## src/rtl/weight_init_seq.sv

```systemverilog
// weight_init_seq: owns the weight RAM port. A start pulse fills every word
// with LFSR pseudo-random weights; afterwards single-word reads are served
// with a fixed two-cycle accept-to-valid latency.
module weight_init_seq #(
    parameter int          DEPTH = 65,
    parameter int          DW    = 10,
    parameter int          AW    = 7,
    parameter logic [15:0] SEED  = 16'hACE1,
    parameter int          SHIFT = 0
) (
    input  logic                 Clock,
    input  logic                 Rst,
    input  logic                 start,
    output logic                 busy,
    output logic                 done,
    input  logic                 rd_req,
    input  logic [AW-1:0]        rd_addr,
    output logic                 rd_ready,
    output logic                 rd_valid,
    output logic signed [DW-1:0] rd_data,
    output logic                 rd_err,
    output logic signed [DW-1:0] ram_d,
    output logic [AW-1:0]        ram_addr,
    output logic                 ram_we,
    input  logic signed [DW-1:0] ram_q
);

    // A zero seed would lock the LFSR at zero forever, so it is swapped for the default.
    localparam logic [15:0] SEED_EFF  = (SEED == 16'h0000) ? 16'hACE1 : SEED;
    localparam logic [AW-1:0] LAST_ADDR = AW'(DEPTH - 1);
    localparam logic [AW:0]   DEPTH_W   = (AW + 1)'(DEPTH);

    if (DW > 16) begin : g_dw_chk
        $error("weight_init_seq: DW must not exceed the 16-bit LFSR width");
    end
    if ((2 ** AW) < DEPTH) begin : g_aw_chk
        $error("weight_init_seq: AW too small to address DEPTH words");
    end
    if ((SHIFT < 0) || (SHIFT >= DW)) begin : g_shift_chk
        $error("weight_init_seq: SHIFT must lie in 0..DW-1");
    end

    typedef enum logic [2:0] {
        S_IDLE,
        S_INIT,
        S_READY,
        S_RD_ISSUE,
        S_RD_OUT
    } state_t;

    state_t             state;
    state_t             state_nxt;
    logic [15:0]        lfsr;
    logic [AW-1:0]      wcnt;
    logic               addr_bad;
    logic               addr_bad_p1;
    logic               vld_p2;

    // Fibonacci LFSR x^16+x^14+x^13+x^11+1, shifting left with the feedback bit entering at [0].
    function automatic logic [15:0] lfsr_next(input logic [15:0] v);
        return {v[14:0], v[15] ^ v[13] ^ v[12] ^ v[10]};
    endfunction

    // Raw low bits are read as a signed word, then narrowed by an arithmetic shift.
    function automatic logic signed [DW-1:0] weight_of(input logic [DW-1:0] raw_bits);
        logic signed [DW-1:0] raw;
        raw = $signed(raw_bits);
        return raw >>> SHIFT;
    endfunction

    assign addr_bad = ({1'b0, rd_addr} >= DEPTH_W);

    // State register.
    always_ff @(posedge Clock or negedge Rst) begin
        if (!Rst) begin
            state <= S_IDLE;
        end else begin
            state <= state_nxt;
        end
    end

    // Next-state: start wins over a same-cycle read in READY and is dropped mid-read.
    always_comb begin
        state_nxt = state;
        case (state)
            S_IDLE: begin
                if (start) state_nxt = S_INIT;
            end
            S_INIT: begin
                if (wcnt == LAST_ADDR) state_nxt = S_READY;
            end
            S_READY: begin
                if (start)       state_nxt = S_INIT;
                else if (rd_req) state_nxt = S_RD_ISSUE;
            end
            S_RD_ISSUE: state_nxt = S_RD_OUT;
            S_RD_OUT:   state_nxt = S_READY;
            default:    state_nxt = S_IDLE;
        endcase
    end

    // RAM port registers, write counter and LFSR; one LFSR step per word written.
    always_ff @(posedge Clock or negedge Rst) begin
        if (!Rst) begin
            lfsr        <= SEED_EFF;
            wcnt        <= '0;
            ram_we      <= 1'b0;
            ram_d       <= '0;
            ram_addr    <= '0;
            addr_bad_p1 <= 1'b0;
        end else begin
            ram_we <= 1'b0;
            if (state_nxt == S_INIT) begin
                // Write stage: the word leaving now uses the LFSR value before its advance.
                ram_we   <= 1'b1;
                ram_d    <= weight_of(lfsr[DW-1:0]);
                lfsr     <= lfsr_next(lfsr);
                ram_addr <= (state == S_INIT) ? wcnt + 1'b1 : '0;
                wcnt     <= (state == S_INIT) ? wcnt + 1'b1 : '0;
            end else if ((state == S_READY) && (state_nxt == S_RD_ISSUE)) begin
                // Issue stage: out-of-range addresses leave the RAM address untouched.
                if (!addr_bad) ram_addr <= rd_addr;
                addr_bad_p1 <= addr_bad;
            end
        end
    end

    // Outputs: status decoded from state; read data comes straight from the RAM's registered Q.
    always_comb begin
        busy     = (state == S_INIT);
        done     = (state == S_READY) || (state == S_RD_ISSUE) || (state == S_RD_OUT);
        rd_ready = (state == S_READY);
        vld_p2   = (state == S_RD_OUT);
        rd_valid = vld_p2;
        rd_err   = vld_p2 & addr_bad_p1;
        rd_data  = (vld_p2 && !addr_bad_p1) ? ram_q : '0;
    end

endmodule

```

## config.mk

```make
export PLATFORM = asap7
export DESIGN_NAME = weight_init_seq
export DESIGN_NICKNAME = d
export VERILOG_FILES = /design/src/rtl/weight_init_seq.sv
export SDC_FILE = /design/constraint.sdc
export NUM_CORES = 1
export LEC_CHECK = 0
export BUFFER_PORTS_ARGS = -buffer_cell BUFx2_ASAP7_75t_R
export CAP_MARGIN = 0
export CORE_MARGIN = 1
export CORE_UTILIZATION = 54
export CORNER = TC
export CTS_BUF_LIST = BUFx4_ASAP7_75t_R BUFx8_ASAP7_75t_R BUFx16f_ASAP7_75t_R
export CTS_CLUSTER_DIAMETER = 15
export DETAILED_ROUTE_END_ITERATION = 6
export PLACE_DENSITY = 0.82
export SLEW_MARGIN = 20
export SYNTH_ARGS = -nofsm -noshare
export SYNTH_HDL_FRONTEND = slang
export SYNTH_SLANG_ARGS = --single-unit
```

## constraint.sdc

```tcl
# times in ps, capacitances in fF
create_clock -name Clock -period 335 [get_ports Clock]
set_input_delay 33.5 -clock Clock [delete_from_list [all_inputs] [get_ports Clock]]
set_output_delay 33.5 -clock Clock [all_outputs]
set_load 1 [all_outputs]
```

==> reports/metrics.cfg, run 1 <==
[yosys]
synthesis.area_um2=29.5
avgSynthCellArea_um2=0.144
yosysUniqueCellTypes=33
synth_cells=205
ys_ff_latch=39
yosysSeqAreaShare=0.501
yosys_warnings=1

[sta]
rsz0062_at_grt=no
fin_crit_sh=0.950
worst_pin_slew_ps=133
finalHoldViolations=0
max_freq_mhz=3140
fin_crit_ps=318
clock_skew_ps=3.30
setup_viol=0
fin_ws_ps=16.7
tns_ps=0
relSlewSlack=0.584
maxSlewViolCount=0
hold_slack_ps=10.1

[placed_design]
io_buffers=53
place_inst=344
place.gp.congestion=0.549
hpwl_um=416
place_area_um2=36.2
pre_cts_ws_ps=26.8

[global_routing]
track_usage=0.0791
grt_pass1_vias=1953
grt_max_degree=28
grt_pass1_wl_um=898
gr-total-overflow=0

[layout]
areaGrowthSynthToFinish_pct=25.4
utilization=0.691
drive_above_1_share=0.351
final_cell_mix=54 x BUFx2, 39 x DFFASRHQNx1, 39 x TIEHIx1
diodes=0
stdcell_area_um2=37.0
n_fill_cell=321
stdcell_count=353
final_common_cell=BUFx2
finalNetCount=319

[power]
p_leak_nw=26.1
pwr-share-clk=0.114
worst_ir_drop_vdd_mv=3.83
power_frac_comb=0.495
p_sw_frac=0.372
powerDensity_mw_per_mm2=19100
p_int_mw=0.444
p_total_mw=0.707
p_seq_frac=0.391
power_switching_mw=0.263

[die]
rows=27
start_util=0.551
die_area_um2=88.2
die_h_um=9.39
io_pins=54
core_um2=53.5
die_width_um=9.39

[clock_tree]
clk_latency_ps=56
clock-sinks=39
clk_pin_slew_worst_paths_ps=24
cts_tree=done
cts_buffers=5
htreeDepth=2
clock-root-buffer=BUFx4
clock_path_buffers=2
post-cts-setup-buffers=0

[setup_path]
worstPathRequired_ps=375
cp-end-kind=register
crit_path_max_fanout=14
worstSetupPathType=reg2reg
cp-start-kind=register
crit_arrival_ps=359

[flow_run]
maxCapViolCount=0

[detailed_routing]
ant_nets=0
drt_iter0_drc=18
route.detailed.drc=0
via_per_inst=5.81
wire_per_inst_um=1.50
drtPass1Iterations=3
wl_um=531
dr_total_vias=2052

[outcome]
status=finished, final reports clean

[hold_path]
hold_class=in2async

-- power groups by stage --
stage	Clock, mW	Sequential [mW]	Combinational (mW)
after floorplan	0	0.273	0.298
after detailed placement	0	0.281	0.350
after CTS	0.0812	0.277	0.351
after global placement	0	0.280	0.344
after global routing	0.0848	0.281	0.368
final	0.0807	0.276	0.349
-- cell families (layout without fill, tap and decap cells) --
| kind of cell | after synthesis | count (layout) | share of synthesized area |
|---|---|---|---|
| buffers and inverters | 48 | 104 | 0.0949 |
| and+or+nand+nor | 57 | 57 | 0.175 |
| AOI/OAI and AO/OA | 54 | 54 | 0.195 |
| other | 1 | 39 | 0.00148 |
| xor gates and xnor gates | 6 | 6 | 0.0326 |
| DFF | 39 | 39 | 0.501 |
-- cells in the mapped netlist (all sizes together) --
| master | number | area share |
|---|---|---|
| OAI21 | 3 | 0.012 |
| AOI211 | 1 | 0.0059 |
| OR3 | 2 | 0.0064 |
| XOR2 | 2 | 0.011 |
| NAND2 | 11 | 0.035 |
| AND4 | 3 | 0.011 |
| OR5 | 1 | 0.0040 |
| AND3 | 26 | 0.077 |
| AOI22 | 1 | 0.0049 |
| AND2 | 2 | 0.0059 |
| DFFASRHQN | 39 | 0.50 |
| INV | 34 | 0.054 |
| AOI21 | 14 | 0.055 |
| XNOR2 | 4 | 0.022 |
| BUF | 14 | 0.041 |
| AO21 | 19 | 0.057 |
| OR2 | 3 | 0.0089 |
| OAI22 | 1 | 0.0049 |
| OR4 | 1 | 0.0035 |
| OA21 | 13 | 0.045 |
| NOR2 | 8 | 0.024 |
| TIEHI | 1 | 0.0015 |
| AO22 | 2 | 0.0094 |
-- state kept, by name, indices dropped and copies added (netlist names) --
register	cells
addr_bad_p1	1
lfsr	10
ram_addr	7
ram_d	10
ram_we	1
state	3
wcnt	7
-- worst paths after layout --
| check | start | to | slack (ps) | cells past startpoint |
|---|---|---|---|---|
| max | wcnt[4]$_DFFE_PN0P_ | ram_d[3]$_DFFE_PN0P_ | 17 | 6 |
| min | Rst | wcnt[3]$_DFFE_PN0P_ | 10 | 2 |
| max reg2reg | wcnt[4]$_DFFE_PN0P_ | ram_d[3]$_DFFE_PN0P_ | 17 | 6 |
| min reg2reg | lfsr[5]$_DFFE_PN1P_ | lfsr[5]$_DFFE_PN1P_ | 58 | 1 |
| max in group asynchronous | Rst | state[2]$_DFF_PN0_ | 244 | 3 |
| min in group Clock | rd_addr[0] | ram_addr[0]$_DFFE_PN0P_ | 12 | 4 |
-- critical path: stages (launching register included) --
cell and delay (ps):
DFFASRHQNx1 72, AND4x1 37, AND4x2 46, OAI22x1 32
NAND2x2 46, BUFx6f 37, OA21x2 26
-- layer usage --
layer | share of wire | vias to the layer above | wire [um] | global-route usage
M1 | - | 810 | - | -
M2 | 0.35 | 1105 | 186 | 0.167
M3 | 0.49 | 115 | 261 | 0.161
M4 | 0.12 | 22 | 65 | 0.0284
M5 | 0.032 | 0 | 17 | 0.0302
M6 | 0 | 0 | 0 | 0
M7 | 0 | - | 0 | 0
-- what timing repair did --
item                                   4_1_cts  5_1_grt
hold buffers                                 1        0
endpoints found under the hold margin       18        0
gates resized for setup                      0        0
-- layout make-up --
cell class	instances	area, um^2	area share
inverters	34	1.60	0.0434
repair buffers	62	4.69	0.127
well taps	54	1.57	0.0426
flip-flops and latches	39	14.8	0.400
clock buffers	6	0.612	0.0166
tie cells	39	1.71	0.0461
multi-input cells	117	11.9	0.321
clock inverters	2	0.146	0.00394
No activity file was read; power rests on OpenSTA's default activity.
==> run 2: changes to the inputs <==
Settings changed: BUFFER_PORTS_ARGS -buffer_cell BUFx2_ASAP7_75t_R to not set, CORE_UTILIZATION 54 to 60, CTS_BUF_LIST BUFx4_ASAP7_75t_R BUFx8_ASAP7_75t_R BUFx16f_ASAP7_75t_R to not set, CTS_CLUSTER_DIAMETER 15 to not set, DONT_BUFFER_PORTS set to 1, PLACE_DENSITY 0.82 to 0.79.
==> reports/metrics.cfg, run 2 (synthesis gave the netlist of run 1 again) <==
[outcome]
status=finished, final reports clean  ; unchanged

[setup_path]
crit_path_cell_trace=INVx2 -> OR3x2 -> INVx3 -> AOI211x1 -> OA21x2 -> NAND2x1 -> OA21x2  ; was AND4x1 -> AND4x2 -> OAI22x1 -> NAND2x2 -> BUFx6f -> OA21x2
critPathBufInv=2  ; was 1
crit_family=compound AO/OA/AOI/OAI gates  ; was simple AND/OR/NAND/NOR gates
cp-start-kind=register  ; unchanged
cpPeakStageDelay_ps=84  ; was 72 ps
cp-end-kind=register  ; unchanged
path_common_cell=OA21x2
worstPathRequired_ps=372  ; was 375 ps
crit_arrival_ps=347  ; was 359 ps
worstSetupPathType=reg2reg  ; unchanged
cp_slowest_cell=DFFASRHQNx1  ; unchanged
crit_path_max_fanout=13  ; was 14

[power]
powerDensity_mw_per_mm2=20000  ; was 19,100 mW/mm^2
p_leak_nw=21.5  ; was 26.1 nW
worst_ir_drop_vdd_mv=4.14  ; was 3.83 mV
p_total_mw=0.666  ; was 0.707 mW

[clock_tree]
clock-sinks=39  ; unchanged
clock_path_buffers=2  ; unchanged
cts_buffers=5  ; unchanged
clk_pin_slew_worst_paths_ps=36  ; was 24 ps
cts_tree=done  ; unchanged
clock-root-buffer=BUFx2  ; was BUFx4
clk_latency_ps=54  ; was 56 ps
htreeDepth=2  ; unchanged
cts_resized=0  ; unchanged

[layout]
stdcell_count=299  ; was 353
n_fill_cell=272  ; was 321
final-seq-area_um2=14.8  ; unchanged
diodes=0  ; unchanged
finalNetCount=269  ; was 319
multi_input_area_um2=11.9  ; unchanged
areaGrowthSynthToFinish_pct=12.7  ; was 25.4%
final_cell_mix=39 x DFFASRHQNx1, 39 x TIEHIx1, 29 x INVx1  ; was 54 x BUFx2, 39 x DFFASRHQNx1, 39 x TIEHIx1
drive_above_1_share=0.221  ; was 0.351
utilization=0.707  ; was 0.691
reg_top3=lfsr (10), ram_d (10)  ; unchanged

[die]
rows=25  ; was 27
die_h_um=9.01  ; was 9.39 um
die_area_um2=81.2  ; was 88.2 um^2
io_pins=54  ; unchanged
die_width_um=9.01  ; was 9.39 um
start_util=0.627  ; was 0.551
core_um2=47.0  ; was 53.5 um^2

[detailed_routing]
route.detailed.drc=0  ; unchanged
ant_nets=0  ; unchanged
wl_um=489  ; was 531 um
via_per_inst=6.22  ; was 5.81
dr_total_vias=1859  ; was 2,052
drtPass1Iterations=2  ; was 3
wire_per_inst_um=1.64  ; was 1.50 um
drt_iter0_drc=6  ; was 18

[sta]
worst_pin_slew_ps=174  ; was 133 ps
relSlewSlack=0.456  ; was 0.584
setup_viol=0  ; unchanged
fin_crit_ps=311  ; was 318 ps
finalHoldViolations=0  ; unchanged
max_freq_mhz=3220  ; was 3140 MHz
tns_ps=0  ; unchanged
clock_skew_ps=5.13  ; was 3.30 ps
hold_slack_ps=6.50  ; was 10.1 ps
rsz0062_at_grt=no  ; unchanged
fin_crit_sh=0.927  ; was 0.950
maxSlewViolCount=0  ; unchanged

[global_routing]
grt_max_degree=40  ; was 28
gr-total-overflow=0  ; unchanged
grt_pass1_wl_um=804  ; was 898 um
grt_pass1_vias=1785  ; was 1,953
track_usage=0.0795  ; was 0.0791

[placed_design]
io_buffers=0  ; was 53
place.gp.congestion=0.539  ; was 0.549
place_inst=284  ; was 344
hpwl_um=379  ; was 416 um

[hold_path]
hold_class=in2reg  ; was in2async

[flow_run]
maxCapViolCount=0  ; unchanged

==> run 2: changes by cell type in the layout (fill, tap and decap cells not counted), sizes merged <==
cell and delta:
BUF -49, INV -1
==> run 2: metrics by stage <==
| step | area (um^2) | setup slack [ps] |
|---|---|---|
| after floorplan | 31.2 | 39.6 |
| after global placement | 31.9 | 38.4 |
| after detailed placement | 31.9 | 34.3 |
| after CTS | 33.2 | 26.2 |
| after global routing | 33.2 | 12.0 |
| final | 33.2 | 24.5 |
==> run 2: final cells by class <==
type / count / share of cell area
clock buffers: 7 / 0.0224
clock inverters: 1 / 0.00219
inverters: 34 / 0.0482
multi-input cells: 117 / 0.357
flip-flops and latches: 39 / 0.445
well taps: 50 / 0.0439
tie cells: 39 / 0.0513
repair buffers: 12 / 0.0303
==> run 2: final timing paths <==
check / to / startpoint / slack [ps] / cells after the start
setup / recovery: ram_addr[0]$_DFFE_PN0P_ / state[2]$_DFF_PN0_ / 24 / 7
hold / removal: ram_addr[6]$_DFFE_PN0P_ / rd_addr[6] / 6 / 4
setup reg to reg: ram_addr[0]$_DFFE_PN0P_ / state[2]$_DFF_PN0_ / 24 / 7
hold reg to reg: lfsr[14]$_DFFE_PN0P_ / lfsr[14]$_DFFE_PN0P_ / 55 / 1
max in group asynchronous: lfsr[6]$_DFFE_PN1P_ / Rst / 250 / 1
min in group asynchronous: ram_d[8]$_DFFE_PN0P_ / Rst / 9 / 1
==> run 2: power breakdown <==
| part | total [mW] | internal, mW | switching (mW) |
|---|---|---|---|
| sequential | 0.279 | 0.226 | 0.0526 |
| combinational | 0.304 | 0.151 | 0.153 |
| clock | 0.0829 | 0.0388 | 0.0440 |
==> run 2: repair_timing <==
action                    CTS  global route
hold buffers                7             0
hold endpoints to repair   45             0
setup buffers               0             0
==> run 2: routing by layer <==
| layer | vias up | part of all wire | routed length [um] | GRT usage |
|---|---|---|---|---|
| M3 | 127 | 0.48 | 233 | 0.156 |
| M4 | 27 | 0.16 | 77 | 0.0427 |
| M7 | - | 0 | 0 | 0 |
| M6 | 0 | 0 | 0 | 0 |
| M1 | 710 | - | - | - |
| M2 | 993 | 0.32 | 156 | 0.167 |
| M5 | 2 | 0.045 | 22 | 0.0262 |
==> run 2: worst reg2reg max path: cells and delay by family, from the launching register on <==
family,cells,stage delay [ps]
buffers and inverters,2,36
AOI/OAI and AO/OA,3,105
DFF,1,84
and+or+nand+nor,2,70
==> run 3: changes to the inputs <==
Settings changed: CELL_PAD_IN_SITES_DETAIL_PLACEMENT set to 1, CELL_PAD_IN_SITES_GLOBAL_PLACEMENT set to 1, CORE_ASPECT_RATIO set to 0.5, CORE_UTILIZATION 60 to 49, PLACE_DENSITY 0.79 to 0.81.
==> reports/metrics.cfg, run 3 (synthesis gave the netlist of run 1 again) <==
[hold_path]
hold_class=in2async  ; was in2reg

[power]
p_total_mw=0.696  ; was 0.666 mW
p_leak_nw=22.6  ; was 21.5 nW
worst_ir_drop_vdd_mv=8.95  ; was 4.14 mV
powerDensity_mw_per_mm2=20800  ; was 20,000 mW/mm^2

[die]
io_pins=54  ; unchanged
rows=20  ; was 25
start_util=0.501  ; was 0.627
die_width_um=13.0  ; was 9.01 um
die_area_um2=97.1  ; was 81.2 um^2
core_um2=58.9  ; was 47.0 um^2
die_h_um=7.49  ; was 9.01 um

[layout]
n_fill_cell=414  ; was 272
diodes=0  ; unchanged
reg_top3=lfsr (10), ram_d (10)  ; unchanged
areaGrowthSynthToFinish_pct=13.7  ; was 12.7%
drive_above_1_share=0.233  ; was 0.221
final-seq-area_um2=14.8  ; unchanged
finalNetCount=273  ; was 269
utilization=0.569  ; was 0.707
multi_input_area_um2=11.9  ; unchanged
final_cell_mix=39 x DFFASRHQNx1, 39 x TIEHIx1, 29 x INVx1  ; unchanged

[clock_tree]
cts_hold_buffers=5  ; was 7
htreeDepth=2  ; unchanged
cts_resized=0  ; unchanged
post-cts-setup-buffers=0  ; unchanged
clk_latency_ps=56  ; was 54 ps
cts_tree=done  ; unchanged
cts_buffers=5  ; unchanged
clk_pin_slew_worst_paths_ps=23  ; was 36 ps
clock_path_buffers=2  ; unchanged
clock-root-buffer=BUFx4  ; was BUFx2
clock-sinks=39  ; unchanged

[detailed_routing]
wire_per_inst_um=1.90  ; was 1.64 um
drt_iter0_drc=64  ; was 6
wl_um=558  ; was 489 um
dr_total_vias=1934  ; was 1,859
ant_nets=0  ; unchanged
via_per_inst=6.60  ; was 6.22
route.detailed.drc=0  ; unchanged
drtPass1Iterations=2  ; unchanged

[outcome]
status=finished with violations  ; was finished, final reports clean
violations=negative hold slack

[flow_run]
maxCapViolCount=0  ; unchanged

[placed_design]
hpwl_um=432  ; was 379 um
place.gp.congestion=0.511  ; was 0.539
io_buffers=0  ; unchanged

[sta]
clock_skew_ps=3.47  ; was 5.13 ps
maxSlewViolCount=0  ; unchanged
fin_crit_sh=0.918  ; was 0.927
fin_crit_ps=308  ; was 311 ps
max_freq_mhz=3250  ; was 3220 MHz
worst_pin_slew_ps=207  ; was 174 ps
tns_ps=0  ; unchanged
setup_viol=0  ; unchanged
relSlewSlack=0.354  ; was 0.456
finalHoldViolations=4  ; was 0
rsz0062_at_grt=no  ; unchanged
hold_slack_ps=-2.51  ; was 6.50 ps

[global_routing]
grt_pass1_wl_um=921  ; was 804 um
grt_max_degree=40  ; unchanged
grt_pass1_vias=1826  ; was 1,785
track_usage=0.0729  ; was 0.0795
gr-total-overflow=0  ; unchanged

[setup_path]
crit_arrival_ps=357  ; was 347 ps
cp-end-kind=register  ; unchanged
cp-start-kind=register  ; unchanged
worstSetupPathType=reg2reg  ; unchanged
crit_path_max_fanout=12  ; was 13
worstPathRequired_ps=385  ; was 372 ps

## run 3: changes by cell type in the layout (fill, tap and decap cells not counted)
cell,change
BUFx2,-7
BUFx3,+5
BUFx4,+5
BUFx6f,+1
## run 3: metal layers
metal / global-route usage / routed length [um] / up-vias
M7: 0 / 0 / -
M6: 0 / 0 / 0
M5: 0.0258 / 24 / 0
M4: 0.0341 / 68 / 27
M3: 0.131 / 250 / 116
M2: 0.171 / 215 / 1073
M1: - / - / 718
## run 3: worst paths after layout
path	from	endpoint	slack, ps	depth (start not counted)
worst max-delay path	wcnt[4]$_DFFE_PN0P_	lfsr[6]$_DFFE_PN1P_	27	7
min in group Clock	rd_addr[4]	ram_addr[4]$_DFFE_PN0P_	1	2
worst min-delay path	Rst	ram_addr[5]$_DFFE_PN0P_	-3	1
worst min register to register	lfsr[11]$_DFFE_PN1P_	lfsr[11]$_DFFE_PN1P_	57	1
worst max register to register	wcnt[4]$_DFFE_PN0P_	lfsr[6]$_DFFE_PN1P_	27	7
max in group asynchronous	Rst	lfsr[7]$_DFFE_PN1P_	231	1
## run 3: power by group
part / total, mW / leakage (nW) / internal (mW) / switching [mW]
Combinational: 0.328 / 14.4 / 0.163 / 0.166
Sequential: 0.272 / 7.01 / 0.227 / 0.0446
Clock: 0.0964 / 1.22 / 0.0506 / 0.0458
Total: 0.696 / 22.6 / 0.440 / 0.256
## run 3: worst max-delay path, stage by stage, from the launching register on
cell and delay, ps:
DFFASRHQNx1 71, AND4x1 35, AND4x2 47, OAI22x1 34, NAND2x2 43, BUFx6f 34, BUFx6f 23, AOI21x1 11
## run 3: area by class of cell
class / instances / share of cell area
repair buffers: 16 / 0.0430
clock inverters: 1 / 0.00217
multi-input cells: 117 / 0.354
flip-flops and latches: 39 / 0.441
clock buffers: 7 / 0.0265
well taps: 40 / 0.0348
inverters: 34 / 0.0478
tie cells: 39 / 0.0509
## run 3: per-stage QoR
step                      std cells  instance area (um^2)  setup slack [ps]
after floorplan                 243                  31.2              39.6
after global placement          280                  32.2              37.5
after detailed placement        280                  32.2              32.7
after CTS                       293                  33.5              28.5
after global routing            293                  33.5              17.9
final                           293                  33.5              27.4
